## config.mk

```make
export PLATFORM = asap7
export DESIGN_NAME = note_player
export DESIGN_NICKNAME = d
export VERILOG_FILES = /design/src/rtl/note_player_pkg.sv /design/src/rtl/note_player_frequency_rom.sv /design/src/rtl/note_player.sv
export SDC_FILE = /design/constraint.sdc
export NUM_CORES = 1
export LEC_CHECK = 0
export ABC_AREA = 1
export ABC_CLOCK_PERIOD_IN_PS = 991
export BUFFER_PORTS_ARGS = -buffer_cell BUFx2_ASAP7_75t_R
export CAP_MARGIN = 20
export CORE_MARGIN = 1
export CORE_UTILIZATION = 52
export CORNER = WC
export DETAILED_ROUTE_END_ITERATION = 10
export PLACE_DENSITY = 0.73
export SLEW_MARGIN = 0
export SYNTH_ARGS = -nofsm -noshare
export SYNTH_HDL_FRONTEND = slang
export SYNTH_HIERARCHICAL = 1
export SYNTH_MINIMUM_KEEP_SIZE = 0
export SYNTH_SLANG_ARGS = --single-unit
```

## constraint.sdc

```tcl
# times in ps, capacitances in fF
create_clock -name clk -period 991 [get_ports clk]
set_input_delay 0 -clock clk [delete_from_list [all_inputs] [get_ports clk]]
set_output_delay 0 -clock clk [all_outputs]
set_load 10 [all_outputs]
```

## src/rtl/note_player_pkg.sv

```systemverilog
// note_player_pkg: shared widths, FSM state encoding and octave base steps for the note player and song reader
package note_player_pkg;
  localparam int NOTE_WIDTH     = 6;
  localparam int DURATION_WIDTH = 6;
  localparam int STEP_WIDTH     = 20;
  localparam int PHASE_WIDTH    = 22;
  typedef enum logic {IDLE = 1'b0, PLAYING = 1'b1} state_e;
  // Phase steps for the lowest octave (A1 = 55 Hz upward) at 48 kHz with a 22-bit accumulator.
  function automatic logic [14:0] base_step(input logic [3:0] semi);
    case (semi)
      4'd0:    return 15'd4806;
      4'd1:    return 15'd5092;
      4'd2:    return 15'd5394;
      4'd3:    return 15'd5715;
      4'd4:    return 15'd6055;
      4'd5:    return 15'd6415;
      4'd6:    return 15'd6797;
      4'd7:    return 15'd7201;
      4'd8:    return 15'd7629;
      4'd9:    return 15'd8083;
      4'd10:   return 15'd8563;
      4'd11:   return 15'd9072;
      default: return 15'd0;
    endcase
  endfunction
endpackage

```

## src/rtl/note_player_frequency_rom.sv

```systemverilog
// frequency_rom: 64-entry note-to-phase-step table; address 0 (rest) gives step 0
//   addr_i : note index
//   step_o : phase increment per sample
module frequency_rom
  import note_player_pkg::*;
(
  input  logic [NOTE_WIDTH-1:0] addr_i,
  output logic [STEP_WIDTH-1:0] step_o
);
  logic [NOTE_WIDTH-1:0] idx;
  logic [3:0] semi;
  logic [2:0] oct;
  // Notes 1..63 map to 12 semitones per octave; each octave doubles the step.
  always_comb begin
    idx    = addr_i - NOTE_WIDTH'(1);
    semi   = 4'(idx % 6'd12);
    oct    = 3'(idx / 6'd12);
    step_o = (addr_i == '0) ? '0 : STEP_WIDTH'(base_step(semi)) << oct;
  end
endmodule

```

## src/rtl/note_player.sv

```systemverilog
// note_player: one voice that holds a note for a number of beats and advances its phase accumulator
//   clk, reset (async active-low)
//   play_enable, note, duration, load_new_note, beat, generate_next_sample : control inputs
//   done, note_active, phase, sample_tick : voice status and phase output
module note_player
  import note_player_pkg::*;
(
  input  logic                      clk,
  input  logic                      reset,
  input  logic                      play_enable,
  input  logic [NOTE_WIDTH-1:0]     note,
  input  logic [DURATION_WIDTH-1:0] duration,
  input  logic                      load_new_note,
  input  logic                      beat,
  input  logic                      generate_next_sample,
  output logic                      done,
  output logic                      note_active,
  output logic [PHASE_WIDTH-1:0]    phase,
  output logic                      sample_tick
);
  state_e                    state_q;
  logic [NOTE_WIDTH-1:0]     note_q;
  logic [DURATION_WIDTH-1:0] remaining_q;
  logic [PHASE_WIDTH-1:0]    phase_q;
  logic                      sample_tick_q;
  logic [STEP_WIDTH-1:0]     freq_step;

  frequency_rom u_rom (.addr_i(note_q), .step_o(freq_step));

  always_ff @(posedge clk or negedge reset) begin
    if (!reset) begin
      state_q       <= IDLE;
      note_q        <= '0;
      remaining_q   <= '0;
      phase_q       <= '0;
      sample_tick_q <= 1'b0;
    end else begin
      sample_tick_q <= 1'b0;
      case (state_q)
        IDLE: if (load_new_note && duration != '0) begin
          note_q      <= note;
          remaining_q <= duration;
          phase_q     <= '0;
          state_q     <= PLAYING;
        end
        PLAYING: begin
          if (beat && play_enable) begin
            remaining_q <= remaining_q - DURATION_WIDTH'(1);
            if (remaining_q == DURATION_WIDTH'(1)) state_q <= IDLE;
          end
          // The last beat's edge still applies its phase update.
          if (generate_next_sample && play_enable) begin
            phase_q       <= phase_q + PHASE_WIDTH'(freq_step);
            sample_tick_q <= 1'b1;
          end
        end
        default: state_q <= IDLE;
      endcase
    end
  end

  assign done        = (state_q == IDLE);
  assign note_active = (state_q == PLAYING) && (note_q != '0);
  assign phase       = phase_q;
  assign sample_tick = sample_tick_q;
endmodule

```

==> metrics.md, run 1 <==
| Metric | Value |
|---|---|
| Fmax achieved | 1.04 GHz |
| Detailed Place HPWL | 1120 um |
| Initial Util | 0.540 |
| Number of global-route vias before repair | 5054 |
| Bufs on Longest Clock Path | 2 |
| Overflow left after global routing | 0 |
| Status | finished clean |
| Ratio of cells with drive above 1 in the final layout | 0.320 |
| Tcrit/Tclk final | 0.969 |
| Worst reg2reg path startpoint | note_q[1] |
| WS Path Type | flip-flop to flip-flop |
| Seq/Total Area, Yosys | 0.201 |
| Dpl ws | 1.97 ps |
| Avg Cell Area, Syn | 0.116 um2 |
| CTS tree | done |
| Netlist Area Pre-Place | 67.8 um2 |
| Worst Skew | 4.68 ps |
| Core area | 126 um2 |
| CTS sink cnt | 36 |
| Ant. Diodes | 0 |
| Die ar. | 180 um2 |
| Vias/cell | 6.49 |
| Area grow syn2layout | 15.2% |
| FP Rows | 41 |
| I/O pins | 43 |
| Worst Hold Slack | 3.61 ps |
| Largest fanout on the critical path | 10 |
| Largest net degree at the start of global routing | 37 |
| Final Critical Period | 960 ps |
| Via count | 5113 |
| Final number of hold-violating endpoints | 0 |
| Slew Limit Fails | 0 |
| Total GRT Usage | 0.0988 |
| Worst Hold Class | input port to async pin |
| WL/cell | 1.76 um |
| Synth warn | 33 |
| GP Congestion | 0.568 |
| Reg clk slew, reported paths | 40 ps |
| H-tree levels | 2 |
| FF-to-FF setup slack | 31 ps |
| R2R depth | 27 |
| Worst Tran Pin Value | 259 ps |
| Die Y | 13.4 um |
| Worst Setup Slack, final | 31.1 ps |
| Relative slew margins | 0.190 |
| Synth Instances | 583 |
| Number of buffers created by CTS | 5 |
| Port Buffers | 42 |
| Library cells used by synthesis | 39 |
| CP required | 1043 ps |
| Setup violators final | 0 |
| Die Wd | 13.4 um |
| Worst-Skew Late Latency | 85 ps |
| Layout net count | 724 |
| MaxCap Viol Count | 0 |
| CP Capture Type | flip-flop |
| DRC viols | 0 |
| First-pass GRT wire length | 2320 um |
| CP arrival | 1012 ps |
| Final WL | 1390 um |
| Crit path launch type | flip-flop |
| Post-route ant nets | 0 |
| Clk root buf | BUFx4 |
| Synth Register Bits | 36 |
| Initial DRT Pass Iterations | 4 |
| RR Endpoint | phase[13] |
| First DRT Iteration DRCs | 47 |
==> placed cells by master, fill, tap and decap left out, drive strengths merged, types with 5 or more instances in the layout <==
cell type / netlist / routed
NOR2: 64 / 64
TIEHI: 1 / 36
BUF: 17 / 101
NAND3: 5 / 5
AND2: 30 / 30
AO22: 10 / 10
OA21: 9 / 9
OAI21: 85 / 85
XNOR2: 7 / 7
INV: 94 / 97
AND3: 19 / 19
XOR2: 27 / 27
AO21: 23 / 23
NOR3: 5 / 5
AOI21: 52 / 52
NAND2: 81 / 81
DFFASRHQN: 36 / 36
==> logic make-up after synthesis <==
family	after synthesis	synth area share
flops	36	0.201
buf+inv	111	0.100
xor+xnor	34	0.0804
simple gates	212	0.298
fa+ha+maj	4	0.00882
other cells	2	0.00129
compound gates	184	0.310
==> synthesized netlist by cell type <==
cell type | n | area, um2
AND2x2 | 28 | 2.45
AND2x4 | 2 | 0.292
AND3x1 | 19 | 1.66
AND5x1 | 1 | 0.117
AO21x1 | 23 | 2.01
AO22x1 | 5 | 0.656
AO22x2 | 5 | 0.729
AOI211x1 | 1 | 0.175
AOI21x1 | 52 | 6.07
AOI22x1 | 1 | 0.146
BUFx12f | 3 | 0.787
BUFx2 | 7 | 0.510
BUFx3 | 4 | 0.350
BUFx6f | 3 | 0.437
DFFASRHQNx1 | 36 | 13.6
FAx1 | 1 | 0.204
INVx1 | 72 | 3.15
INVx2 | 16 | 0.933
INVx4 | 3 | 0.262
INVx5 | 2 | 0.204
INVx8 | 1 | 0.146
MAJx2 | 3 | 0.394
NAND2x1 | 74 | 6.47
NAND2x2 | 7 | 1.02
NAND3x1 | 5 | 0.802
NOR2x1 | 61 | 5.34
NOR2x2 | 3 | 0.437
NOR3x1 | 4 | 0.642
NOR3x2 | 1 | 0.292
OA21x2 | 9 | 0.919
OAI21x1 | 85 | 9.91
OAI22x1 | 3 | 0.437
OR3x1 | 3 | 0.262
OR3x2 | 1 | 0.102
OR4x1 | 3 | 0.306
TIEHIx1 | 1 | 0.0437
TIELOx1 | 1 | 0.0437
XNOR2x2 | 7 | 1.12
XOR2x2 | 27 | 4.33
==> layout make-up <==
| cell class | instances | area (um2) |
|---|---|---|
| multi-input cells | 434 | 47.4 |
| fillers | 743 | 47.4 |
| flip-flops and latches | 36 | 13.6 |
| repair buffers | 96 | 7.45 |
| inverters | 94 | 4.77 |
| well taps | 82 | 2.39 |
| tie cells | 38 | 1.66 |
| clock buffers | 5 | 0.510 |
| clock inverters | 3 | 0.277 |
==> layer usage <==
metal / vias up / routed length, um / track usage
M5: 0 / 21 / 0.0155
M3: 213 / 752 / 0.221
M4: 25 / 92 / 0.0220
M6: 0 / 0 / 0
M2: 2792 / 519 / 0.218
M7: - / 0 / 0
M1: 2083 / - / -
==> stage by stage <==
step / std cells / utilization / TNS [ps] / cell area, um2
finish: 788 / 0.622 / 0 / 78.1
global route: 788 / 0.622 / -4.48 / 78.1
CTS: 783 / 0.616 / 0 / 77.4
detailed placement: 748 / 0.593 / 0 / 74.5
global placement: 748 / 0.593 / 0 / 74.5
floorplan: 619 / - / 0 / 69.4
==> flip-flops by register name (all words and copies together), names as in the netlist <==
name,flops
note_q,6
sample_tick,1
state_q,1
remaining_q,6
phase,22
==> critical path: stages, from the launching register on <==
cell	delay (ps)
DFFASRHQNx1	99
INVx2	41
INVx5	23
NAND2x2	25
OAI21x1	35
NAND2x1	41
OAI21x1	28
NAND2x1	30
OAI21x1	32
NOR2x1	25
INVx2	17
NAND2x2	20
BUFx12f	36
INVx8	18
AOI21x1	29
NOR2x1	30
OAI21x1	27
OAI21x1	28
OAI21x1	34
XNOR2x2	64
INVx1	26
NOR2x1	31
NAND2x1	31
INVx1	27
AOI21x1	27
AND2x2	36
XOR2x2	40
OAI22x1	20
==> worst max path at each step <==
| stage | startpoint | endpoint | slack, ps | cells after the start |
|---|---|---|---|---|
| global route | note_q[1] | phase[13] | -3 | 27 |
| floorplan | note_q[2] | phase[13] | 41 | 26 |
| finish | note_q[1] | phase[13] | 31 | 27 |
| global placement | note_q[2] | phase[13] | 21 | 26 |
| CTS | note_q[0] | phase[13] | 4 | 23 |
| detailed placement | note_q[2] | phase[13] | 2 | 27 |
==> timing repair <==
item	CTS	global route
pin swaps	0	4
hold endpoints to repair	48	0
hold buffers	27	0
setup buffers	0	5
endpoints found under the setup margin	1	13
Power of run 1 is left out: the tool's default activity adds up to more than one toggle a clock period on the data nets, which glitch-free logic cannot reach.
==> run 2, diff against run 1 <==
--- a/config.mk
+++ b/config.mk
@@ -5,10 +5,9 @@
 export SDC_FILE = /design/constraint.sdc
 export NUM_CORES = 1
 export LEC_CHECK = 0
-export ABC_AREA = 1
 export ABC_CLOCK_PERIOD_IN_PS = 991
 export BUFFER_PORTS_ARGS = -buffer_cell BUFx2_ASAP7_75t_R
-export CAP_MARGIN = 20
+export CAP_MARGIN = 30
 export CORE_MARGIN = 1
 export CORE_UTILIZATION = 52
 export CORNER = WC
==> metrics.md, run 2 <==
| Metric | Value |
|---|---|
| Share of Yosys cell area claimed by the top area cell type | 0.195 |
| DR WL M3 | 861 um |
| Largest net degree at the start of global routing | 40 |
| Worst Skew | 5.76 ps |
| Initial Util | 0.534 |
| Synth area leaders | DFFASRHQNx1, AO21x1, AND2x2, XNOR2x2, NAND2x1 |
| Reg area | 13.6 um2 |
| Commonest cells after routing, fill and taps aside | BUFx2, AO21x1, AND2x2 |
| Tcrit/Tclk final | 0.890 |
| Number of global-route vias before repair | 5454 |
| H-tree levels | 2 |
| Synth warn | 33 |
| Via count | 6094 |
| Total GRT Usage | 0.110 |
| Avg Cell Area, Syn | 0.119 um2 |
| Synth Register Bits | 36 |
| Post-route ant nets | 0 |
| Worst Hold Class | input port to async pin |
| Vias/cell | 7.97 |
| MaxCap Viol Count | 0 |
| Relative slew margins | 0.135 |
| Ant. Diodes | 0 |
| Number of buffers created by CTS | 5 |
| CP peak stage delay | 102 ps |
| Setup TNS | 0 ps |
| Routed wl M4 | 182 um |
| Reg clk slew, reported paths | 36 ps |
| Final WL | 1670 um |
| Crit path launch type | flip-flop |
| Unrepaired setup endpoints after global routing | no |
| Fmax achieved | 1.13 GHz |
| FP Rows | 42 |
| Overflow left after global routing | 0 |
| Port Buffers | 42 |
| Power Dens Cells | 5300 nW/um2 |
| Async set-or-reset flop fraction in the synthesized netlist | 1.00 |
| Largest register FFs | 22 |
| Largest fanout on the critical path | 29 |
| I/O pins | 43 |
| CP arrival | 939 ps |
| Final Critical Period | 882 ps |
| Worst reg2reg path startpoint | note_q[4] |
| Seq/Total Area, Yosys | 0.195 |
| Area grow syn2layout | 11.1% |
| WS Path Type | flip-flop to flip-flop |
| Netlist Area Pre-Place | 69.9 um2 |
| Most common cell after layout, fill and taps aside | BUFx2 |
| CP required | 1048 ps |
| Leading cell types by count after synthesis | AO21x1, AND2x2, NAND2x1 |
| Status | finished clean |
| CP max stage cell | DFFASRHQNx1 |
| Sum of routed wire segments on M2 | 577 um |
| Most used cell, CP | AO21x1 |
| Final core utilization | 0.593 |
| Worst Tran Pin Value | 277 ps |
| CP Capture Type | flip-flop |
| WL/cell | 2.18 um |
| Detailed Place HPWL | 1190 um |
| Final number of hold-violating endpoints | 0 |
| Core area | 131 um2 |
| CTS sink cnt | 36 |
| First DRT Iteration DRCs | 187 |
| GP Congestion | 0.551 |
| Critical path cell sequence | INVx2, BUFx3, NOR2x1, AO21x1, AO221x1, AO21x1, AO21x1, XNOR2x1, AND2x2, AO32x1, AO21x2, AO21x1, AO221x1, XNOR2x1, OA211x2, AOI21x1 |
| Layout net count | 699 |
| First-pass GRT wire length | 2630 um |
| Ratio of cells with drive above 1 in the final layout | 0.416 |
| Worst-Skew Late Latency | 84 ps |
| Die ar. | 185 um2 |
| Bufs on Longest Clock Path | 2 |
| FF-to-FF setup slack | 109 ps |
| Die Y | 13.6 um |
| R2R depth | 16 |
| Area occupied by multi-input gates | 49.3 um2 |
| Main flop type after synthesis | DFFASRHQNx1 |
| Leakage Power | 916 nW |
| Clk root buf | BUFx4 |
| Library cells used by synthesis | 47 |
| Yosys top cell by area | DFFASRHQNx1 |
| Setup violators final | 0 |
| Pwr Total | 412 uW |
| CTS tree | done |
| Die Wd | 13.6 um |
| Peak VDD IR | 1.76 mV |
| Fill count | 716 |
| Initial DRT Pass Iterations | 4 |
| Most frequent cell after synthesis | AO21x1 |
| RR Endpoint | phase[17] |
| DRC viols | 0 |
| Slew Limit Fails | 0 |
| Synth Instances | 590 |
run 2: power breakdown:
| part | switching [mW] | internal, mW |
|---|---|---|
| combinational | 0.179 | 0.140 |
| clock | 0.0125 | 0.0115 |
| sequential | 0.0184 | 0.0490 |
run 2: through the flow:
stage	worst slack, ps	cells	hold slack (ps)	area [um2]
3_3_place_gp	121	719	37.4	74.0
5_1_grt	81.0	765	1.98	77.7
4_1_cts	118	764	0.273	77.6
3_5_place_dp	118	719	37.7	74.0
6_report	109	765	3.08	77.7
2_1_floorplan	222	626	-28.2	71.5
run 2: logic make-up after synthesis:
logic type,count (synthesis),synth area share
fa+ha+maj,11,0.0217
flops,36,0.195
compound gates,217,0.349
simple gates,190,0.251
other cells,2,0.00125
buf+inv,98,0.0982
xor+xnor,36,0.0840
run 2: worst max-delay path: cells and delay by family, from the launching register on:
kind	cells	cell delay, ps
DFF	1	102
and+or+nand+nor	2	123
buffers and inverters	2	98
xor gates and xnor gates	2	83
AOI/OAI and AO/OA	10	443
run 2: final cells by class:
cell class / count / area share
Clock buffer: 7 / 0.0101
Clock inverter: 1 / 0.000938
Inverter: 52 / 0.0349
Multi-Input combinational cell: 454 / 0.635
Sequential cell: 36 / 0.176
Tap cell: 84 / 0.0315
Tie cell: 38 / 0.0214
Timing Repair Buffer: 93 / 0.0906
run 2: metal layers:
layer	global-route usage	part of all wire
M2	0.244	0.35
M3	0.236	0.52
M4	0.0259	0.11
M5	0.0266	0.028
M6	0	0
M7	0	0
run 2: worst max-delay path by stage:
| stage | depth (start not counted) | end | slack (ps) | start |
|---|---|---|---|---|
| after CTS | 16 | phase[17] | 118 | note_q[4] |
| after global placement | 16 | phase[17] | 121 | note_q[4] |
| final | 16 | phase[17] | 109 | note_q[4] |
| after floorplan | 16 | phase[17] | 222 | note_q[0] |
| after detailed placement | 16 | phase[17] | 118 | note_q[4] |
| after global routing | 16 | phase[20] | 81 | note_q[2] |
run 2: repair_timing:
action,CTS,global route
setup buffers,0,0
hold endpoints to repair,49,1
hold buffers,37,1
No activity file was read; power rests on OpenSTA's default activity.
==> run 3, diff against run 2 <==
--- a/config.mk
+++ b/config.mk
@@ -7,12 +7,12 @@
 export LEC_CHECK = 0
 export ABC_CLOCK_PERIOD_IN_PS = 991
 export BUFFER_PORTS_ARGS = -buffer_cell BUFx2_ASAP7_75t_R
-export CAP_MARGIN = 30
+export CAP_MARGIN = 15
 export CORE_MARGIN = 1
 export CORE_UTILIZATION = 52
 export CORNER = WC
 export DETAILED_ROUTE_END_ITERATION = 10
-export PLACE_DENSITY = 0.73
+export PLACE_DENSITY_LB_ADDON = 0.25
 export SLEW_MARGIN = 0
 export SYNTH_ARGS = -nofsm -noshare
 export SYNTH_HDL_FRONTEND = slang
==> metrics.md, run 3 (synthesis gave the netlist of run 2 again) <==
| Metric | Value |
|---|---|
| Ratio of cells with drive above 1 in the final layout | 0.411 |
| Post-route ant nets | 0 |
| Total GRT Usage | 0.107 |
| CTS tree | done |
| R2R depth | 15 |
| Clk root buf | BUFx4 |
| Die Wd | 13.6 um |
| Clock network fraction of design power | 0.058 |
| Via count | 5936 |
| Placed cell count | 719 |
| Worst Skew | 5.20 ps |
| Slew Limit Fails | 0 |
| Largest register FFs | 22 |
| Ant. Diodes | 0 |
| First-pass GRT wire length | 2580 um |
| Commonest cells after routing, fill and taps aside | BUFx2, AO21x1, AND2x2 |
| M3 Resource Use GR | 0.231 |
| M4 GRT Util | 0.0204 |
| Fmax achieved | 1.12 GHz |
| Setup violators final | 0 |
| Worst reg2reg path startpoint | note_q[1] |
| Detailed Place HPWL | 1200 um |
| First DRT Iteration DRCs | 205 |
| Initial Util | 0.534 |
| Initial DRT Pass Iterations | 5 |
| Logic pwr share | 0.777 |
| Final WL | 1630 um |
| Reg clk slew, reported paths | 36 ps |
| Area grow syn2layout | 10.4% |
| Bufs on Longest Clock Path | 2 |
| Final Critical Period | 896 ps |
| Hold Buf Count CTS | 33 |
| Die ar. | 185 um2 |
| Number of global-route vias before repair | 5295 |
| Overflow left after global routing | 0 |
| M2 Usage GRT | 0.251 |
| Status | finished clean |
| Die Y | 13.6 um |
| Worst Tran Pin Value | 249 ps |
| Power Dens Cells | 5280 nW/um2 |
| Unrepaired setup endpoints after global routing | no |
| Port Buffers | 42 |
| DRC viols | 0 |
| Sw frac | 0.511 |
| WL/cell | 2.15 um |
| GP Congestion | 0.590 |
| Worst-Skew Late Latency | 81 ps |
| Core area | 131 um2 |
| Worst Hold Class | input port to async pin |
| Dpl ws | 116 ps |
| CP Capture Type | flip-flop |
| Final number of hold-violating endpoints | 0 |
| Number of buffers created by CTS | 5 |
| Busiest grt layer | M2 |
| Crit path launch type | flip-flop |
| Tcrit/Tclk final | 0.904 |
| Largest fanout on the critical path | 30 |
| Setup TNS | 0 ps |
| Worst Setup Slack, final | 95.1 ps |
| Fill count | 709 |
| Layout net count | 694 |
| H-tree levels | 2 |
| Most common cell after layout, fill and taps aside | BUFx2 |
| Largest net degree at the start of global routing | 40 |
| CTS sink cnt | 36 |
| I/O pins | 43 |
| CP arrival | 949 ps |
| Internal power | 199 uW |
| Relative slew margins | 0.221 |
| Post-CTS setup buffers | 0 |
| Vias/cell | 7.81 |
| NetSw | 208 uW |
| FP Rows | 42 |
| Peak VDD IR | 1.85 mV |
| WS Path Type | flip-flop to flip-flop |
| CP startpoint | note_q[1] |
| Seq pwr share | 0.165 |
| MaxCap Viol Count | 0 |
| CP required | 1044 ps |
| Leakage Power | 904 nW |
| Non-filler instance count after layout | 760 |
==> run 3: changes by cell type in the layout (fill, tap and decap cells not counted) <==
cell | previous run | this run
BUFx2 | 88 | 84
BUFx6f | 3 | 1
INVx4 | 1 | 2
==> run 3: layer usage <==
layer | part of all wire | vias up | wire length, um
M1 | - | 2221 | -
M2 | 0.36 | 3236 | 586
M3 | 0.51 | 431 | 835
M4 | 0.11 | 48 | 176
M5 | 0.020 | 0 | 32
M6 | 0 | 0 | 0
M7 | 0 | - | 0
==> run 3: area by class of cell <==
class	count	area (um2)	share of cell area
clock buffers	6	0.714	0.00925
clock inverters	2	0.160	0.00208
inverters	52	2.71	0.0351
multi-input cells	454	49.3	0.639
flip-flops and latches	36	13.6	0.177
well taps	84	2.45	0.0317
tie cells	38	1.66	0.0215
repair buffers	88	6.53	0.0846
==> run 3: worst max-delay path, cell delays in order (launching register included) <==
cell and delay, ps:
DFFASRHQNx1 103, INVx2 90, INVx2 93, OR3x1 62, AO32x1 46, AO21x1 34, AO21x1 52, XNOR2x1 43
AND2x2 40, AO32x1 44, AO21x2 47, AO21x1 40, AO221x1 52, XNOR2x1 38, OA211x2 53, AOI21x1 19
==> run 3: power groups by stage <==
stage	sequential, mW	clock [mW]	combinational (mW)
2_1_floorplan	0.0653	0	0.283
3_3_place_gp	0.0677	0	0.309
3_5_place_dp	0.0680	0	0.311
4_1_cts	0.0672	0.0241	0.315
6_report	0.0672	0.0236	0.317
5_1_grt	0.0685	0.0250	0.329
==> run 3: stage by stage <==
| step | utilization | hold WS [ps] | instance area, um2 | power [mW] |
|---|---|---|---|---|
| final | 0.589 | 2.27 | 77.2 | 0.408 |
| after global routing | 0.589 | 3.14 | 77.2 | 0.423 |
| after CTS | 0.589 | 2.22 | 77.2 | 0.407 |
| after detailed placement | 0.564 | 37.9 | 73.9 | 0.379 |
| after global placement | 0.564 | 37.6 | 73.9 | 0.377 |
| after floorplan | - | -28.2 | 71.5 | 0.348 |
==> run 3: path summary, 6_finish.rpt <==
kind	to	slack [ps]
setup / recovery	phase[17]	95
hold / removal	phase[8]	2
setup reg to reg	phase[17]	95
hold reg to reg	phase[1]	94
max in group asynchronous	phase[1]	940
min in group clk	phase[0]	8
